`src/rtl/rs_pkg.sv`:
```
// -----------------------------------------------------------------------------
// rs_pkg
// Shared definitions for the result serializer:
//   state_t      - serializer FSM states
//   frame_len    - total serial frame length in bits (start + payload + parity + stop)
//   even_parity  - XOR-reduction of a payload (payloads up to MAX_PAYLOAD_W bits)
// -----------------------------------------------------------------------------
package rs_pkg;

    typedef enum logic [2:0] {
        S_IDLE,
        S_START,
        S_DATA,
        S_PARITY,
        S_STOP
    } state_t;

    localparam int MAX_PAYLOAD_W = 64;

    function automatic int frame_len(input int coord_w, input int mad_w, input int parity_en);
        return coord_w + mad_w + 2 + parity_en;
    endfunction

    // Narrower payloads are zero-extended by the caller; zeros do not change the XOR.
    function automatic logic even_parity(input logic [MAX_PAYLOAD_W-1:0] v);
        return ^v;
    endfunction

endpackage

```
`src/rtl/rs_fifo.sv`:
```
// -----------------------------------------------------------------------------
// rs_fifo
// Synchronous FIFO, first-word-fall-through read (dout always shows the head).
// Ports:
//   clk, rst      - clock, asynchronous active-high reset
//   push, din     - write request and data; ignored while full
//   pop           - read request; ignored while empty
//   dout          - head-of-queue word
//   full, empty   - status, decoded from the registered occupancy count
// -----------------------------------------------------------------------------
module rs_fifo #(
    parameter int WIDTH = 20,
    parameter int DEPTH = 4
) (
    input  logic             clk,
    input  logic             rst,
    input  logic             push,
    input  logic [WIDTH-1:0] din,
    input  logic             pop,
    output logic [WIDTH-1:0] dout,
    output logic             full,
    output logic             empty
);

    localparam int PTR_W = $clog2(DEPTH);
    localparam int CNT_W = PTR_W + 1;   // must represent DEPTH itself

    logic [WIDTH-1:0] r_mem [DEPTH];
    logic [PTR_W-1:0] r_wr_ptr;
    logic [PTR_W-1:0] r_rd_ptr;
    logic [CNT_W-1:0] r_count;

    logic w_do_push;
    logic w_do_pop;

    assign full      = (r_count == CNT_W'(DEPTH));
    assign empty     = (r_count == '0);
    assign w_do_push = push && !full;
    assign w_do_pop  = pop && !empty;
    assign dout      = r_mem[r_rd_ptr];

    // NOTE: storage carries no reset; its contents are only observable through
    // entries the pointers mark valid, and leaving it out keeps it a plain RAM.
    always_ff @(posedge clk) begin
        if (w_do_push) begin
            r_mem[r_wr_ptr] <= din;
        end
    end

    // NOTE: non-blocking assignments for all state so every register samples
    // pre-edge values regardless of statement order.
    // DEPTH is a power of two, so the pointers wrap by natural overflow.
    always_ff @(posedge clk or posedge rst) begin
        if (rst) begin
            r_wr_ptr <= '0;
            r_rd_ptr <= '0;
            r_count  <= '0;
        end else begin
            if (w_do_push) r_wr_ptr <= r_wr_ptr + 1'b1;
            if (w_do_pop)  r_rd_ptr <= r_rd_ptr + 1'b1;
            case ({w_do_push, w_do_pop})
                2'b10:   r_count <= r_count + 1'b1;
                2'b01:   r_count <= r_count - 1'b1;
                default: r_count <= r_count;
            endcase
        end
    end

endmodule

```
`src/rtl/result_serializer.sv`:
```
// -----------------------------------------------------------------------------
// result_serializer
// Buffers {coordinate, mad} results from the block-matching array and shifts
// each one out MSB-first on a single wire as: start(0), payload, [even parity],
// stop(1). Every bit is held BAUD_DIV cycles.
// Ports:
//   clk, rst          - clock, asynchronous active-high reset
//   in_valid/in_ready - result handshake; in_ready = FIFO not full
//   coordinate, mad   - result fields (coordinate lands in the payload MSBs)
//   serialport        - registered serial line, idle high
//   busy              - registered: frame in progress or FIFO non-empty
// -----------------------------------------------------------------------------
module result_serializer
    import rs_pkg::*;
#(
    parameter int COORD_W   = 8,
    parameter int MAD_W     = 12,
    parameter int DEPTH     = 4,
    parameter int BAUD_DIV  = 1,
    parameter int PARITY_EN = 1
) (
    input  logic               clk,
    input  logic               rst,
    input  logic               in_valid,
    output logic               in_ready,
    input  logic [COORD_W-1:0] coordinate,
    input  logic [MAD_W-1:0]   mad,
    output logic               serialport,
    output logic               busy
);

    // Payload width is the frame length minus the framing bits.
    localparam int FRAME_LEN = frame_len(COORD_W, MAD_W, PARITY_EN);
    localparam int FRAME_W   = FRAME_LEN - 2 - PARITY_EN;
    localparam int BIT_W     = $clog2(FRAME_W + 1);
    localparam int BAUD_W    = $clog2(BAUD_DIV + 1);

    state_t               r_state;
    logic [BAUD_W-1:0]    r_baud;
    logic [BIT_W-1:0]     r_bit_cnt;
    logic [FRAME_W-1:0]   r_shift;
    logic                 r_parity;
    logic                 r_serial;
    logic                 r_busy;

    logic [FRAME_W-1:0]   w_dout;
    logic                 w_full;
    logic                 w_empty;
    logic                 w_baud_end;
    logic                 w_pop;

    assign w_baud_end = (r_baud == BAUD_W'(BAUD_DIV - 1));
    // Pop when idle, or on the last stop-bit cycle so frames run back to back.
    assign w_pop = !w_empty && ((r_state == S_IDLE) || (r_state == S_STOP && w_baud_end));

    rs_fifo #(
        .WIDTH (FRAME_W),
        .DEPTH (DEPTH)
    ) u_fifo (
        .clk   (clk),
        .rst   (rst),
        .push  (in_valid),
        .din   ({coordinate, mad}),
        .pop   (w_pop),
        .dout  (w_dout),
        .full  (w_full),
        .empty (w_empty)
    );

    // The line register follows the state one cycle later, so the start bit
    // appears one edge after the pop and each bit still lasts BAUD_DIV cycles.
    always_ff @(posedge clk or posedge rst) begin
        if (rst) begin
            r_state   <= S_IDLE;
            r_baud    <= '0;
            r_bit_cnt <= '0;
            r_shift   <= '0;
            r_parity  <= 1'b0;
            r_serial  <= 1'b1;
            r_busy    <= 1'b0;
        end else begin
            r_busy <= (r_state != S_IDLE) || !w_empty;

            case (r_state)
                S_START:  r_serial <= 1'b0;
                S_DATA:   r_serial <= r_shift[FRAME_W-1];
                S_PARITY: r_serial <= r_parity;
                default:  r_serial <= 1'b1;
            endcase

            case (r_state)
                S_IDLE: begin
                    r_baud <= '0;
                    if (w_pop) begin
                        r_shift  <= w_dout;
                        r_parity <= even_parity(MAX_PAYLOAD_W'(w_dout));
                        r_state  <= S_START;
                    end
                end
                S_START: begin
                    if (w_baud_end) begin
                        r_baud    <= '0;
                        r_bit_cnt <= '0;
                        r_state   <= S_DATA;
                    end else begin
                        r_baud <= r_baud + 1'b1;
                    end
                end
                S_DATA: begin
                    if (w_baud_end) begin
                        r_baud  <= '0;
                        r_shift <= r_shift << 1;
                        if (r_bit_cnt == BIT_W'(FRAME_W - 1)) begin
                            r_bit_cnt <= '0;
                            r_state   <= (PARITY_EN != 0) ? S_PARITY : S_STOP;
                        end else begin
                            r_bit_cnt <= r_bit_cnt + 1'b1;
                        end
                    end else begin
                        r_baud <= r_baud + 1'b1;
                    end
                end
                S_PARITY: begin
                    if (w_baud_end) begin
                        r_baud  <= '0;
                        r_state <= S_STOP;
                    end else begin
                        r_baud <= r_baud + 1'b1;
                    end
                end
                S_STOP: begin
                    if (w_baud_end) begin
                        r_baud <= '0;
                        if (w_pop) begin
                            r_shift  <= w_dout;
                            r_parity <= even_parity(MAX_PAYLOAD_W'(w_dout));
                            r_state  <= S_START;
                        end else begin
                            r_state <= S_IDLE;
                        end
                    end else begin
                        r_baud <= r_baud + 1'b1;
                    end
                end
                default: r_state <= S_IDLE;
            endcase
        end
    end

    assign in_ready   = !w_full;
    assign serialport = r_serial;
    assign busy       = r_busy;

endmodule

```
`config.mk`:
```
export PLATFORM = ihp-sg13g2
export DESIGN_NAME = result_serializer
export DESIGN_NICKNAME = d
export VERILOG_FILES = /design/src/rtl/rs_pkg.sv /design/src/rtl/rs_fifo.sv /design/src/rtl/result_serializer.sv
export SDC_FILE = /design/constraint.sdc
export NUM_CORES = 1
export LEC_CHECK = 0
export BUFFER_PORTS_ARGS = -buffer_cell sg13g2_buf_4
export CORE_ASPECT_RATIO = 0.9
export CORE_MARGIN = 30
export CORE_UTILIZATION = 35
export DETAILED_ROUTE_END_ITERATION = 12
export PLACE_DENSITY = 0.55
export SLEW_MARGIN = 20
export SYNTH_ARGS = -nofsm -noshare
export SYNTH_HDL_FRONTEND = slang
export SYNTH_SLANG_ARGS = --single-unit
```
`constraint.sdc`:
```
create_clock -name clk -period 1.3 [get_ports clk]
set_input_delay 0.26 -clock clk [delete_from_list [all_inputs] [get_ports clk]]
set_output_delay 0.26 -clock clk [all_outputs]
set_load 0.05 [all_outputs]
```
`ihp-sg13g2_excerpts/config.mk`:
```
# Excerpt of ihp-sg13g2/config.mk
# The design's config.mk overrides what is set with ?=.
export DONT_USE_CELLS += \
sg13g2_lgcp_1 \
sg13g2_sighold \
sg13g2_slgcp_1 \
sg13g2_dfrbp_2
export IO_PLACER_V ?= Metal2
export IO_PLACER_H ?= Metal3
export MIN_ROUTING_LAYER    ?= Metal2
export MAX_ROUTING_LAYER    ?= Metal5
```
`ihp-sg13g2_excerpts/tech.lef`:
```
# Excerpt of ihp-sg13g2/lef/sg13g2_tech.lef
LAYER Metal2
  TYPE ROUTING ;
  DIRECTION VERTICAL ;
  PITCH 0.48 ;
  WIDTH 0.20 ;
END Metal2
LAYER Metal3
  TYPE ROUTING ;
  DIRECTION HORIZONTAL ;
  PITCH 0.42 ;
  WIDTH 0.20 ;
END Metal3
LAYER Metal4
  TYPE ROUTING ;
  DIRECTION VERTICAL ;
  PITCH 0.48 ;
  WIDTH 0.20 ;
END Metal4
LAYER Metal5
  TYPE ROUTING ;
  DIRECTION HORIZONTAL ;
  PITCH 0.42 ;
  WIDTH 0.20 ;
END Metal5
# Excerpt of ihp-sg13g2/lef/sg13g2_stdcell.lef
SITE CoreSite
  CLASS CORE ;
  SIZE 0.48 BY 3.78 ;
END CoreSite
```
`ihp-sg13g2_excerpts/setRC.tcl`:
```
# Excerpt of ihp-sg13g2/setRC.tcl
# kohm/um and pF/um, for estimates until the routed wires are extracted.
set_layer_rc -layer Metal2 -resistance 2.53519E-03 -capacitance 1.69121E-04
set_layer_rc -layer Metal3 -resistance 1.54329E-03 -capacitance 1.82832E-04
set_layer_rc -layer Metal4 -resistance 6.31424E-04 -capacitance 1.66454E-04
set_layer_rc -layer Metal5 -resistance 6.84051E-04 -capacitance 8.57431E-05
set_wire_rc -signal -resistance 2.07259E-03 -capacitance 1.73072E-04
set_wire_rc -clock -resistance 2.48603E-03 -capacitance 1.44812E-04
```
`ihp-sg13g2_excerpts/cells.lib`:
```
/* Excerpt of the cell library that the flow read, with its values unchanged. It holds, for a
   selection of cell families, the type with the most instances after synthesis of run 1. Some cells
   of the worst setup path after synthesis of run 1 are included. Some of that path's arcs have
   their delay table, with only the index points near the path's slews and loads. Of an arc's
   conditions, only those that set its delay on the path are kept. Everything else is left out. */
/* ihp-sg13g2/lib/sg13g2_stdcell_typ_1p20V_25C.lib */
library (sg13g2_stdcell_typ_1p20V_25C) {
  delay_model : table_lookup;
  capacitive_load_unit (1,pf);
  leakage_power_unit : "1pW";
  time_unit : "1ns";
  voltage_unit : "1V";
  nom_temperature : 25;
  nom_voltage : 1.2;
  operating_conditions (sg13g2_stdcell_typ_1p20V_25C) {
    process : 1;
    temperature : 25;
    voltage : 1.2;
  }
  lu_table_template (TIMING_DELAY_7x7ds1) {
    variable_1 : input_net_transition;
    variable_2 : total_output_net_capacitance;
  }
  cell (sg13g2_a22oi_1) {
    area : 10.8486;
    cell_leakage_power : 138.865;
    pin (Y) {
      direction : "output";
      function : "!((A1*A2)+(B1*B2))";
    }
    pin (A1) {
      direction : "input";
      capacitance : 0.00310361;
      rise_capacitance : 0.00308057;
      fall_capacitance : 0.00312665;
    }
    pin (A2) {
      direction : "input";
      capacitance : 0.00309569;
      rise_capacitance : 0.00314706;
      fall_capacitance : 0.00304433;
    }
    pin (B1) {
      direction : "input";
      capacitance : 0.00303787;
      rise_capacitance : 0.00317505;
      fall_capacitance : 0.0029007;
    }
    pin (B2) {
      direction : "input";
      capacitance : 0.00301539;
      rise_capacitance : 0.00307879;
      fall_capacitance : 0.002952;
    }
  }
  cell (sg13g2_and2_1) {
    area : 9.072;
    pin (X) {
      direction : "output";
      function : "(A*B)";
      timing () {
        related_pin : "B";
        timing_sense : positive_unate;
        timing_type : combinational;
        cell_fall (TIMING_DELAY_7x7ds1) {
          index_1 ("0.174, 0.3294, 0.6408");
          index_2 ("0.001, 0.0234, 0.039");
          values ( \
            "0.120862, 0.179861, 0.215178", \
            "0.154212, 0.216689, 0.252002", \
            "0.199945, 0.269128, 0.304506" \
          );
        }
      }
    }
    pin (A) {
      direction : "input";
      capacitance : 0.00254256;
      rise_capacitance : 0.00254437;
      fall_capacitance : 0.00254074;
    }
    pin (B) {
      direction : "input";
      capacitance : 0.00253612;
      rise_capacitance : 0.0025895;
      fall_capacitance : 0.00248274;
    }
  }
  cell (sg13g2_buf_2) {
    area : 9.072;
    pin (X) {
      direction : "output";
      function : "A";
      timing () {
        related_pin : "A";
        timing_sense : positive_unate;
        timing_type : combinational;
        cell_fall (TIMING_DELAY_7x7ds1) {
          index_1 ("0.0186, 0.0966");
          index_2 ("0.001, 0.0468, 0.078");
          values ( \
            "0.0610477, 0.122568, 0.157706", \
            "0.0973287, 0.160149, 0.195372" \
          );
        }
      }
    }
    pin (A) {
      direction : "input";
      capacitance : 0.00261926;
      rise_capacitance : 0.002663;
      fall_capacitance : 0.00257552;
    }
  }
  cell (sg13g2_dfrbpq_1) {
    area : 48.9888;
    cell_leakage_power : 510.516;
    pin (Q) {
      direction : "output";
      function : "IQ";
      timing () {
        related_pin : "CLK";
        timing_sense : non_unate;
        timing_type : rising_edge;
        cell_fall (TIMING_DELAY_7x7ds1) {
          index_1 ("0.0186, 0.0966, 0.174");
          index_2 ("0.001, 0.0234, 0.039");
          values ( \
            "0.154285, 0.209118, 0.243731", \
            "0.191894, 0.246853, 0.281603", \
            "0.217177, 0.272107, 0.306819" \
          );
        }
      }
    }
    pin (CLK) {
      direction : "input";
      capacitance : 0.00276968;
      rise_capacitance : 0.00296935;
      fall_capacitance : 0.00253673;
    }
    pin (D) {
      direction : "input";
      capacitance : 0.00141962;
      rise_capacitance : 0.00140953;
      fall_capacitance : 0.00142972;
    }
    pin (RESET_B) {
      direction : "input";
      capacitance : 0.00508666;
      rise_capacitance : 0.00509659;
      fall_capacitance : 0.00507838;
    }
    ff (IQ,IQN) {
      clear : "RESET_B'";
      clocked_on : "CLK";
      next_state : "D";
    }
  }
  cell (sg13g2_mux2_1) {
    area : 18.144;
    cell_leakage_power : 246.339;
    pin (X) {
      direction : "output";
      function : "(!S*A0)+(S*A1)";
      timing () {
        related_pin : "S";
        timing_sense : negative_unate;
        timing_type : combinational;
        when : "(A0 * !A1)";
        cell_fall (TIMING_DELAY_7x7ds1) {
          index_1 ("0.0186, 0.0966, 0.174");
          index_2 ("0.001, 0.0234");
          values ( \
            "0.138607, 0.204684", \
            "0.171992, 0.237997", \
            "0.193266, 0.259153" \
          );
        }
      }
    }
    pin (A0) {
      direction : "input";
      capacitance : 0.00278055;
      rise_capacitance : 0.00282301;
      fall_capacitance : 0.00273808;
    }
    pin (A1) {
      direction : "input";
      capacitance : 0.00288461;
      rise_capacitance : 0.0029269;
      fall_capacitance : 0.00284232;
    }
    pin (S) {
      direction : "input";
      capacitance : 0.00505031;
      rise_capacitance : 0.00509659;
      fall_capacitance : 0.00500403;
    }
  }
  cell (sg13g2_nand2_1) {
    area : 7.2576;
    cell_leakage_power : 81.2456;
    pin (Y) {
      direction : "output";
      function : "!(A*B)";
      timing () {
        related_pin : "B";
        timing_sense : negative_unate;
        timing_type : combinational;
        cell_rise (TIMING_DELAY_7x7ds1) {
          index_1 ("0.0186, 0.0966");
          index_2 ("0.001, 0.0234");
          values ( \
            "0.0264791, 0.090237", \
            "0.0522366, 0.133473" \
          );
        }
      }
    }
    pin (A) {
      direction : "input";
      capacitance : 0.00288593;
      rise_capacitance : 0.00292764;
      fall_capacitance : 0.00284422;
    }
    pin (B) {
      direction : "input";
      capacitance : 0.00297812;
      rise_capacitance : 0.00309603;
      fall_capacitance : 0.0028602;
    }
  }
  cell (sg13g2_nor2_1) {
    area : 7.2576;
    pin (Y) {
      direction : "output";
      function : "!(A+B)";
      timing () {
        related_pin : "A";
        timing_sense : negative_unate;
        timing_type : combinational;
        cell_rise (TIMING_DELAY_7x7ds1) {
          index_1 ("0.0186, 0.0966, 0.174");
          index_2 ("0.001, 0.0234, 0.039");
          values ( \
            "0.0419479, 0.172917, 0.262696", \
            "0.0656106, 0.20404, 0.294121", \
            "0.078468, 0.231196, 0.322426" \
          );
        }
      }
    }
    pin (A) {
      direction : "input";
      capacitance : 0.00304068;
      rise_capacitance : 0.00301218;
      fall_capacitance : 0.00306918;
    }
    pin (B) {
      direction : "input";
      capacitance : 0.00291906;
      rise_capacitance : 0.00299277;
      fall_capacitance : 0.00284534;
    }
  }
  cell (sg13g2_or2_1) {
    area : 9.072;
    pin (X) {
      direction : "output";
      function : "(A+B)";
      timing () {
        related_pin : "B";
        timing_sense : positive_unate;
        timing_type : combinational;
        cell_rise (TIMING_DELAY_7x7ds1) {
          index_1 ("0.0186, 0.0966");
          index_2 ("0.001, 0.0234, 0.039");
          values ( \
            "0.0521907, 0.117816, 0.161141", \
            "0.0863646, 0.152687, 0.196159" \
          );
        }
      }
    }
    pin (A) {
      direction : "input";
      capacitance : 0.00246875;
      rise_capacitance : 0.0024593;
      fall_capacitance : 0.00247819;
    }
    pin (B) {
      direction : "input";
      capacitance : 0.00229712;
      rise_capacitance : 0.00234896;
      fall_capacitance : 0.00224527;
    }
  }
  cell (sg13g2_xnor2_1) {
    area : 14.5152;
    cell_leakage_power : 194.767;
    pin (Y) {
      direction : "output";
      function : "!(A^B)";
    }
    pin (A) {
      direction : "input";
      capacitance : 0.00562179;
      rise_capacitance : 0.00565498;
      fall_capacitance : 0.0055886;
    }
    pin (B) {
      direction : "input";
      capacitance : 0.00508831;
      rise_capacitance : 0.00510961;
      fall_capacitance : 0.00506701;
    }
  }
}
```
== Yosys cells after proc, flatten, opt, wreduce, memory -nomap -nowiden ==
Memories as Yosys holds them, arrays and structs flattened.
Index checks and enable logic that the tools add are counted.

* Register bits after elaboration: 39
* Bits in writable memories: 80
* Input port bits: 23
* Memories kept: 1

{| class="wikitable"
|+ Memories
! name !! depth !! bits a word !! rd ports !! clocked after memory_dff !! wr ports !! RTL line !! source
|-
| u_fifo.r_mem || 4 || 20 || 1 || 0 || 1 || rs_fifo.sv:28 || <nowiki>logic [WIDTH-1:0] r_mem [DEPTH];</nowiki>
|}

* Add/sub/neg operators: 6
* Eq/ne operators: 14
* Muxes and demuxes: 25
* Bitwise gates (word level): 1
* Reduce and logical (&&, ||, !) cells: 22

{| class="wikitable"
|+ Operators by type and width
! operator !! count
|-
| parity 64 bit || 1
|-
| two-way mux 20 bit || 3
|-
| case mux 20 bit (3 select lines) || 1
|-
| two-way mux 3 bit || 6
|-
| two-way mux 5 bit || 3
|-
| case mux 3 bit (5 select lines) || 1
|-
| != test 2 bit, second input constant || 5
|-
| case mux 5 bit (2 select lines) || 1
|-
| nonzero test 2 bit || 4
|-
| equality test 3 x 2 -> 1 bit, second input constant || 2
|-
| equality test 3 bit, second input constant || 2
|-
| zero test 3 bit || 2
|-
| two-way mux 1 bit || 6
|-
| case mux 3 bit (2 select lines) || 1
|-
| AND reduction 3 bit || 2
|-
| AND reduction 6 bit || 1
|-
| nonzero test 3 bit || 2
|-
| adder 5 x 1 -> 5 bit, second input constant || 1
|-
| equality test 5 bit, second input constant || 1
|-
| adder 2 x 1 -> 2 bit, second input constant || 2
|-
| logical AND 1 bit || 4
|-
| case mux 1 bit (2 select lines) || 2
|-
| OR reduction 4 bit || 1
|-
| adder 3 x 1 -> 3 bit, second input constant || 1
|-
| 11 further kinds || 13
|}

== Longest topological paths before layout ==
Gate-level depths: netlist of run 1.

* Word-level depth: 7
* Mapped depth: 10

== By module ==
Synthesis of run 1 repeated with hierarchy kept, for this count alone.

* Cell total of the unflattened synthesis: 407
* Area total of the unflattened synthesis: 9924.0 um^2

{| class="wikitable"
|+ Modules (own cells, without submodules)
! module !! times used !! cells each !! area an instance (um^2) !! seq. area each (um^2)
|-
| rs_fifo || 1 || 243 || 7163.3 || 4262.0
|-
| result_serializer || 1 || 164 || 2760.7 || 1518.7
|}

== Least setup slack after synthesis of run 1 ==
No wires, ideal clock.

* Path type: flip-flop to flip-flop
* Start: register u_fifo.r_count[0]
* End: memory u_fifo.r_mem[1][0]
* Setup time: 0.122 ns
* Data arrival time: 1.305 ns
* Slack: -0.127 ns
* Stages on the path, launching flop included: 11
* Cell sequence: dfrbpq_1 buf_2 nor2_1 nand2_1 and2_1 buf_1 nand2_1 or2_1 buf_1 buf_4 mux2_1

* Cells in the longest elaborated chain, start to end: 5

{| class="wikitable"
|+ RTL lines
! element !! RTL line !! source
|-
| start: declaration || rs_fifo.sv:31 || <nowiki>logic [CNT_W-1:0] r_count;</nowiki>
|-
| start signal: assignment || rs_fifo.sv:62 || <nowiki>2'b10: r_count <= r_count + 1'b1;</nowiki>
|-
| start signal: assignment || rs_fifo.sv:63 || <nowiki>2'b01: r_count <= r_count - 1'b1;</nowiki>
|-
| start signal: assignment || rs_fifo.sv:64 || <nowiki>default: r_count <= r_count;</nowiki>
|-
| equality test 3 bit || rs_fifo.sv:36 || <nowiki>assign full = (r_count == CNT_W'(DEPTH));</nowiki>
|-
| zero test 1 bit || - ||
|-
| named net in_ready || result_serializer.sv:25 || <nowiki>output logic in_ready,</nowiki>
|-
| logical AND 1 bit || rs_fifo.sv:38 || <nowiki>assign w_do_push = push && !full;</nowiki>
|-
| two-way mux 1 bit || rs_fifo.sv:45 || <nowiki>if (w_do_push) begin</nowiki>
|-
| two-way mux 1 bit (not written as such) || rs_fifo.sv:46 || <nowiki>r_mem[r_wr_ptr] <= din;</nowiki>
|-
| end: declaration || rs_fifo.sv:28 ||
|}

The timed path passes the listed nets, and every way through them passes these cells.

== Final worst setup path of run 1 ==
* Start: register u_fifo.r_rd_ptr[0]
* End: register r_parity

* Cells in the longest elaborated chain, start to end: 5

{| class="wikitable"
|+ RTL lines
! element !! RTL line !! source
|-
| start: declaration || rs_fifo.sv:30 || <nowiki>logic [PTR_W-1:0] r_rd_ptr;</nowiki>
|-
| start signal: assignment || rs_fifo.sv:60 || <nowiki>if (w_do_pop) r_rd_ptr <= r_rd_ptr + 1'b1;</nowiki>
|-
| memory (4 x 20 bit) * || - ||
|-
| parity 64 bit * || rs_pkg.sv:26 || <nowiki>return ^v;</nowiki>
|-
| two-way mux 1 bit * || result_serializer.sv:94, result_serializer.sv:134 ||
|-
| two-way mux 1 bit || result_serializer.sv:132 || <nowiki>if (w_baud_end) begin</nowiki>
|-
| case mux 1 bit (2 select lines) * || result_serializer.sv:91 || <nowiki>case (r_state)</nowiki>
|-
| end signal: assignment || result_serializer.sv:96 || <nowiki>r_parity <= even_parity(MAX_PAYLOAD_W'(w_dout));</nowiki>
|-
| end signal: assignment || result_serializer.sv:136 || <nowiki>r_parity <= even_parity(MAX_PAYLOAD_W'(w_dout));</nowiki>
|-
| end: declaration || result_serializer.sv:42 || <nowiki>logic r_parity;</nowiki>
|}

Mark *: on every way between the ends. The rest lies on a longest branch, timed or not. The select of a mux whose other input is x is not followed.
A chain may end at the register's enable or synchronous reset.

== Cells and area after synthesis of run 1, for the excerpt's cell types ==
{| class="wikitable"
|+ Instances and area
! library cell !! count !! area of all instances (um^2)
|-
| dfrbpq_1 || 118 || 5780.7
|-
| mux2_1 || 82 || 1487.8
|-
| nand2_1 || 49 || 355.6
|-
| xnor2_1 || 22 || 319.3
|-
| a22oi_1 || 21 || 227.8
|-
| buf_2 || 9 || 81.6
|-
| nor2_1 || 7 || 50.8
|-
| and2_1 || 2 || 18.1
|-
| or2_1 || 1 || 9.1
|-
| other types (17) || 86 || 1491.4
|-
| all cells || 397 || 9822.4
|}

== Worst setup path after synthesis of run 1, arc by arc ==
No wires, ideal clock.

* Path type: flip-flop to flip-flop
* Clock arrival at the launching flip-flop: 0.0000 ns

{| class="wikitable"
|+ Arcs
! library cell !! pins !! transitions !! input slew (ns) !! load (pF) !! cell delay (ns) !! output arrival (ns)
|-
| dfrbpq_1 || CLK -> Q || rise -> fall || 0.0000 || 0.0026 || 0.1492 || 0.1492
|-
| buf_2 || A -> X || fall -> fall || 0.0190 || 0.0235 || 0.0915 || 0.2406
|-
| nor2_1 || A -> Y || fall -> rise || 0.0483 || 0.0031 || 0.0635 || 0.3041
|-
| nand2_1 || B -> Y || rise -> fall || 0.0521 || 0.0553 || 0.2748 || 0.5789
|-
| and2_1 || B -> X || fall -> fall || 0.3146 || 0.0022 || 0.1545 || 0.7334
|-
| buf_1 || A -> X || fall -> fall || 0.0287 || 0.0136 || 0.0882 || 0.8216
|-
| nand2_1 || B -> Y || fall -> rise || 0.0515 || 0.0075 || 0.0578 || 0.8795
|-
| or2_1 || B -> X || rise -> rise || 0.0494 || 0.0023 || 0.0695 || 0.9489
|-
| buf_1 || A -> X || rise -> rise || 0.0226 || 0.0077 || 0.0711 || 1.0200
|-
| buf_4 || A -> X || rise -> rise || 0.0416 || 0.0510 || 0.1242 || 1.1442
|-
| mux2_1 || S -> X || rise -> fall || 0.0671 || 0.0014 || 0.1606 || 1.3048
|}

* Data arrival time: 1.3048 ns
* Data required time: 1.1783 ns
* Slack: -0.1265 ns

==> results of run 1 <==
[cell families after synthesis]
kind of cell / Yosys count
buf+inv: 35
xor+xnor: 26
flops: 118
simple gates: 79
other cells: 1
compound gates: 36
mux: 102
[worst max-delay path by stage]
stage	cells past startpoint	end	start	slack, ns
global placement	8	r_parity$_DFFE_PP0P_	u_fifo.r_rd_ptr[0]$_DFFE_PP0P_	-0.06
global route	8	r_parity$_DFFE_PP0P_	u_fifo.r_rd_ptr[0]$_DFFE_PP0P_	-0.19
floorplan	10	u_fifo.r_mem[1][0]$_DFFE_PP_	u_fifo.r_count[0]$_DFFE_PP0P_	-0.004
detailed placement	8	r_parity$_DFFE_PP0P_	u_fifo.r_rd_ptr[0]$_DFFE_PP0P_	-0.09
finish	8	r_parity$_DFFE_PP0P_	u_fifo.r_rd_ptr[0]$_DFFE_PP0P_	-0.08
CTS	8	r_parity$_DFFE_PP0P_	u_fifo.r_rd_ptr[0]$_DFFE_PP0P_	-0.1
[synth_stat cells (all sizes together)]
master  instances  area [um2]
dfrbpq        118        5780
mux2           82        1490
nand2          49         356
buf            27         356
xnor2          22         319
a22oi          21         228
mux4           20         762
inv             8        43.5
nor2            7        50.8
a21oi           6        54.4
o21ai           6        54.4
nor2b           5        45.4
nand3           4        36.3
xor2            4        58.1
a21o            3        38.1
nand2b          3        27.2
nand3b          3        38.1
and2            2        18.1
nor3            2        18.1
nor4            2        21.8
and3            1        12.7
or2             1        9.07
tiehi           1        7.26
[metrics by stage]
step,instance area [um2],hold WS (ns),setup TNS (ns)
detailed placement,11200,0.251,-0.0872
global route,12800,0.0578,-0.190
finish,12800,0.0960,-0.0802
global placement,11200,0.243,-0.0587
CTS,12800,0.0599,-0.0967
floorplan,10400,0.232,-0.0878
[sequential cells by signal, summed over array words and instances, names as in the netlist]
signal           cells
u_fifo.r_rd_ptr      2
u_fifo.r_count       3
r_bit_cnt            5
busy                 1
serialport           1
r_state              3
u_fifo.r_wr_ptr      2
r_shift             20
r_parity             1
u_fifo.r_mem        80
[what timing repair did]
action,in CTS,in global routing
gates resized for setup,3,1
setup endpoints to repair,2,2
setup buffers,6,0
pin swaps,6,2
[area by class of cell]
| cell class | count | area (um2) |
|---|---|---|
| fill | 1504 | 14500 |
| multi-input combinational | 243 | 3640 |
| clock inverter | 10 | 54.4 |
| sequential | 118 | 5780 |
| tie | 80 | 581 |
| clock buffer | 50 | 1510 |
| timing repair buffer | 105 | 1230 |
| inverter | 8 | 43.5 |
[critical path, stage by stage, from the launching register on]
cell and delay (ns):
sg13g2_dfrbpq_2 0.21, sg13g2_buf_8 0.10, sg13g2_mux4_1 0.25, sg13g2_xnor2_1 0.12, sg13g2_xnor2_1 0.12, sg13g2_xnor2_1 0.12
sg13g2_xnor2_1 0.13, sg13g2_xnor2_1 0.12, sg13g2_a21oi_1 0.07
[metal layers]
metal / wire [um] / vias to the layer above / global-route usage, %
Metal3: 7550 / 26 / 7.68
Metal2: 8510 / 1548 / 9.97
Metal4: 87 / 0 / 0.0251
Metal1: - / 1891 / -
Metal5: 0 / - / 0
==> reports/qor.log, run 1 <==
[die] Die X-Extent 237 um
[die] starting density of the core 36.0%
[place] RD Place Congestion 0.467
[grt] aggregate global-route resource usage 4.37%
[clock_tree] clock-pin transition on the worst setup and hold timing paths 0.02 ns
[timing] Final WS setup -0.0802 ns
[grt] number of antenna violations at the first check in global routing 0
[final_layout] leading cell type in the layout, fill and taps excluded sg13g2_dfrbpq_1
[die] number of placement rows 41
[yosys] number of synthesized register bits 118
[worst_setup_path] flop-to-flop setup slack -0.08 ns
[yosys] sequential area share after synthesis 58.9%
[timing] Max-Slew Margin vs Limit 92.8%
[outcome] failing checks max-fanout violations, negative setup slack
[yosys] Avg Synthesized Cell Area 24.7 um2
[drt] Vias/cell 5.64
[clock_tree] clock sink count 118
[final_layout] fraction of final layout cells with drive strength greater than 1 17.4%
[clock_tree] Num CTS Buffers 49
[timing] Final Max Slew Viols 0
[final_layout] antenna diode count 0
[final_layout] nets 628
[timing] crit share post-route 106%
[final_layout] fraction of the core area covered by cells at the end of the flow 47.1%
[clock_tree] hold bufs inserted after CTS 0
[yosys] xor/xnor cell area share of the yosys netlist 3.84%
[place] number of cells after detailed placement 548
[timing] transition time of the tightest slew-check pin 0.180 ns
[timing] count of final setup violators 1
[clock_tree] source-to-sink clock delay at the later pin of the worst-skew pair 0.37 ns
[worst_setup_path] required time of the critical path 1.54 ns
[yosys] area of the mapped netlist 9820 um2
[die] tapcell count 0
[die] die outline height 219 um
[outcome] status complete, but fails checks
[drt] drt first pass iters 4
[worst_hold_path] HP Class input port to flip-flop
[drt] sum of routed wire length over all layers 16100 um
[place] pre-CTS setup slack -0.0872 ns
[worst_setup_path] kind of end point of the critical path flip-flop
[timing] unrepaired setup endpoints after global routing true
[grt] via count of the first global-routing pass 3927
[yosys] share of the synthesized area in compound gates (AO/OA/AOI/OAI) 3.82%
[clock_tree] CTS Root Buffer Type sg13g2_buf_8
[place] PortBufs 25
[yosys] combinational family with the most area after synthesis multiplexers
[drt] DRT iter0 DRCs 67
[yosys] number of warning messages in the yosys log 1
[timing] worst-case clock skew 0.00703 ns
[worst_setup_path] Worst setup SP type flip-flop
[final_layout] area growth from synthesis to layout 30.8%
[timing] count of final hold-check violations 0
[grt] first-pass GRT wire length 25500 um
[clock_tree] H-tree level count 5
[yosys] simple-gate area share of the yosys netlist 6.45%
[die] floorplan die area 51800 um2
[grt] maximum number of pins on one net before global-route repair 17
[worst_hold_path] hold endpoint u_fifo.r_mem[3][8]$_DFFE_PP_
[worst_setup_path] Data arrival, critical path 1.62 ns
[worst_hold_path] Worst Hold Depth 2
[final_layout] Non-Filler Instances 614
[die] I/O pin count 26
[clock_tree] maximum count of clock buffers along a single path 3
[run] max-cap viol count 0
[worst_setup_path] worst reg2reg path endpoint r_parity$_DFFE_PP0P_
[worst_setup_path] CP max FO 5
[drt] WL/cell 26.3 um
[worst_hold_path] start point of the worst min-delay path mad[8]
[timing] achievable frequency 725 MHz
[worst_setup_path] Reg-to-Reg Start u_fifo.r_rd_ptr[0]$_DFFE_PP0P_
[yosys] instance count of the mapped netlist 397
[clock_tree] TritonCTS clock tree built
[worst_setup_path] reg2reg path depth 8
[final_layout] most frequent cells in the layout sg13g2_dfrbpq_1 (117), sg13g2_mux2_1 (82), sg13g2_tiehi (80)
[worst_setup_path] classification of the worst setup path flip-flop to flip-flop
[drt] number of design rule violations left after detail routing 0
[timing] max-fanout violation count 1
[timing] clock period minus final worst setup slack 1.38 ns
[drt] count of nets left with antenna violations after detail routing 0
[yosys] portion of netlist area occupied by mux cells 22.9%
[place] Detailed Place HPWL 11800 um
[drt] Via Count 3465
[yosys] number of distinct library cell variants in the gate-level netlist after synthesis 26
[die] area of the placeable core 27300 um2
[grt] sum of overflow across all layers after global routing 0
Power of run 1 is not shown: default switching activity piles up to over one toggle a cycle in this logic, so the estimate is an artifact.
==> run 2, diff against run 1 <==
Settings changed: CORE_UTILIZATION 35 to 25, PLACE_DENSITY 0.55 to 0.42.
==> run 2 against run 1 <==
Against the previous run:
- the flow still finishes with violations (max-fanout violations, negative setup slack)
- clock-buffer cell count unchanged
- cell count down 1.5%
- register-to-register slack about the same
- clock skew up 0.0037 ns
- via count down 2.3%
- non-clock buffer count down 9
- worst setup slack worse by 0.0015 ns
- sequential share of layout area about the same
- final area about the same
- core utilization down 14 points
- global-route usage down 0.82 points
- worst hold slack worse by 0.0083 ns
- critical path type unchanged
- critical endpoint unchanged
==> reports/qor.log, run 2 (synthesis results as in run 1) <==
[clock_tree] number of post-CTS setup repair buffers 0
[clock_tree] source-to-sink clock delay at the later pin of the worst-skew pair 0.37 ns
[timing] Final Max Slew Viols 0
[timing] Fin Setup TNS -0.0816 ns
[final_layout] nets 619
[die] floorplan die area 66700 um2
[place] placed inst area 11300 um2
[timing] max-fanout violation count 1
[final_layout] Regs by FF count u_fifo.r_mem: 80 flops, r_shift: 20 flops, r_bit_cnt: 5 flops
[die] starting density of the core 25.5%
[run] max-cap viol count 0
[grt] Metal4 routing resource usage after global routing 0%
[outcome] status complete, but fails checks
[drt] count of nets left with antenna violations after detail routing 0
[final_layout] antenna diode count 0
[timing] count of final hold-check violations 0
[grt] aggregate global-route resource usage 3.55%
[timing] count of final setup violators 1
[final_layout] leading cell type in the layout, fill and taps excluded sg13g2_dfrbpq_1
[place] Detailed Place HPWL 12500 um
[clock_tree] CTS Root Buffer Type sg13g2_buf_8
[timing] Final WS setup -0.0816 ns
[clock_tree] H-tree level count 5
[timing] crit share post-route 106%
[place] PortBufs 25
[grt] GRT Max-Usage Layer Metal2
[worst_hold_path] HP Class input port to flip-flop
[die] tapcell count 0
[die] I/O pin count 26
[clock_tree] clock sink count 118
[clock_tree] hold bufs inserted after CTS 0
[grt] Metal2 global-route usage 8.08%
[drt] number of design rule violations left after detail routing 0
[worst_setup_path] classification of the worst setup path flip-flop to flip-flop
[worst_setup_path] kind of end point of the critical path flip-flop
[timing] clock period minus final worst setup slack 1.38 ns
[place] RD Place Congestion 0.473
[final_layout] most frequent cells in the layout sg13g2_dfrbpq_1 (117), sg13g2_mux2_1 (82), sg13g2_tiehi (80)
[drt] Via Count 3384
[grt] first-pass GRT wire length 26500 um
[worst_setup_path] Data arrival, critical path 1.62 ns
[grt] maximum number of pins on one net before global-route repair 17
[die] Die X-Extent 269 um
[timing] achievable frequency 724 MHz
[final_layout] fraction of final layout cells with drive strength greater than 1 18.0%
[worst_setup_path] Bufs and invs on worst path 1
[die] number of placement rows 49
[final_layout] area growth from synthesis to layout 30.7%
[final_layout] post-route cell area 12800 um2
[grt] sum of overflow across all layers after global routing 0
[drt] DRT iter0 DRCs 129
[drt] sum of routed wire length over all layers 16900 um
[worst_setup_path] CP max FO 6
[drt] WL/cell 27.9 um
[worst_setup_path] required time of the critical path 1.54 ns
[clock_tree] clock-pin transition on the worst setup and hold timing paths 0.02 ns
[drt] Vias/cell 5.59
[final_layout] Layout fillers 2451
[grt] GR Metal3 Demand/Resource 6.27%
[timing] transition time of the tightest slew-check pin 0.248 ns
[clock_tree] Num CTS Buffers 49
[worst_setup_path] critical-path cell with the highest stage delay sg13g2_mux4_1
[final_layout] Top reg by flops u_fifo.r_mem
[final_layout] Non-Filler Instances 605
[worst_setup_path] Cell Chain, Critical Path buf_4 > mux4_1 > xnor2_1 > xnor2_1 > xnor2_1 > xnor2_1 > xnor2_1 > a21oi_1
[grt] via count of the first global-routing pass 3928
[timing] worst-case clock skew 0.0107 ns
[die] die outline height 248 um
[worst_setup_path] Most common cell on crit path sg13g2_xnor2_1
[die] area of the placeable core 38600 um2
[worst_setup_path] Worst setup SP type flip-flop
[clock_tree] TritonCTS clock tree built
[drt] drt first pass iters 6
[worst_setup_path] CP delay by family, top XOR/XNOR gates
[final_layout] number of flip-flops under the largest register name 80
[place] number of cells after detailed placement 545
[grt] number of antenna violations at the first check in global routing 0
[timing] Max-Slew Margin vs Limit 90.1%
[clock_tree] maximum count of clock buffers along a single path 3
[worst_setup_path] largest stage delay on the critical path 0.26 ns
[outcome] failing checks max-fanout violations, negative setup slack
[timing] unrepaired setup endpoints after global routing true
[run 2: cell count changes in the layout (fill, tap and decap cells not counted), sizes merged]
cell,change
buf,-9
[run 2: path summary, 6_finish.rpt]
check,startpoint,endpoint,slack [ns],cells after the start
min,coordinate[6],u_fifo.r_mem[3][18]$_DFFE_PP_,0.09,2
max in group asynchronous,rst,r_shift[14]$_DFFE_PP0P_,0.79,4
min reg2reg,r_state[2]$_DFFE_PP0P_,serialport$_DFF_PP1_,0.25,1
max,u_fifo.r_rd_ptr[0]$_DFFE_PP0P_,r_parity$_DFFE_PP0P_,-0.08,8
max reg2reg,u_fifo.r_rd_ptr[0]$_DFFE_PP0P_,r_parity$_DFFE_PP0P_,-0.08,8
min in group asynchronous,rst,r_state[0]$_DFFE_PP0P_,0.26,2
[run 2: per-stage QoR]
stage                     utilization, %  hold slack [ns]  setup slack, ns
after global routing                33.3           0.0368           -0.142
after detailed placement            29.2            0.247           -0.103
after CTS                           33.3           0.0678           -0.100
after floorplan                        -            0.232         -0.00439
final                               33.3           0.0877          -0.0816
after global placement              29.2            0.240           -0.110
[run 2: final cells by class]
cell class | instances | area, um2 | share of cell area [%]
clock inverter | 10 | 54.4 | 0.424
timing repair buffer | 96 | 1220 | 9.52
inverter | 8 | 43.5 | 0.339
tie | 80 | 581 | 4.52
multi-input combinational | 243 | 3650 | 28.4
clock buffer | 50 | 1510 | 11.8
sequential | 118 | 5780 | 45.0
[run 2: metal layers]
metal | vias to the layer above | wire length (um)
Metal1 | 1857 | -
Metal2 | 1511 | 8630
Metal5 | - | 0
Metal3 | 16 | 8220
Metal4 | 0 | 52
[run 2: repair_timing]
item | in CTS | in global routing
gates resized for setup | 1 | 1
pin swaps | 2 | 2
endpoints found under the setup margin | 1 | 2
[run 2: worst register-to-register path: cells and delay by family, from the launching register on]
family                    cells  stage delay, ns
xor gates and xnor gates      5            0.59
muxes                         1            0.26
DFF                           1            0.20
buffers and inverters         1            0.14
AOI/OAI and AO/OA             1            0.08
Power of run 2 is left out for the same reason.
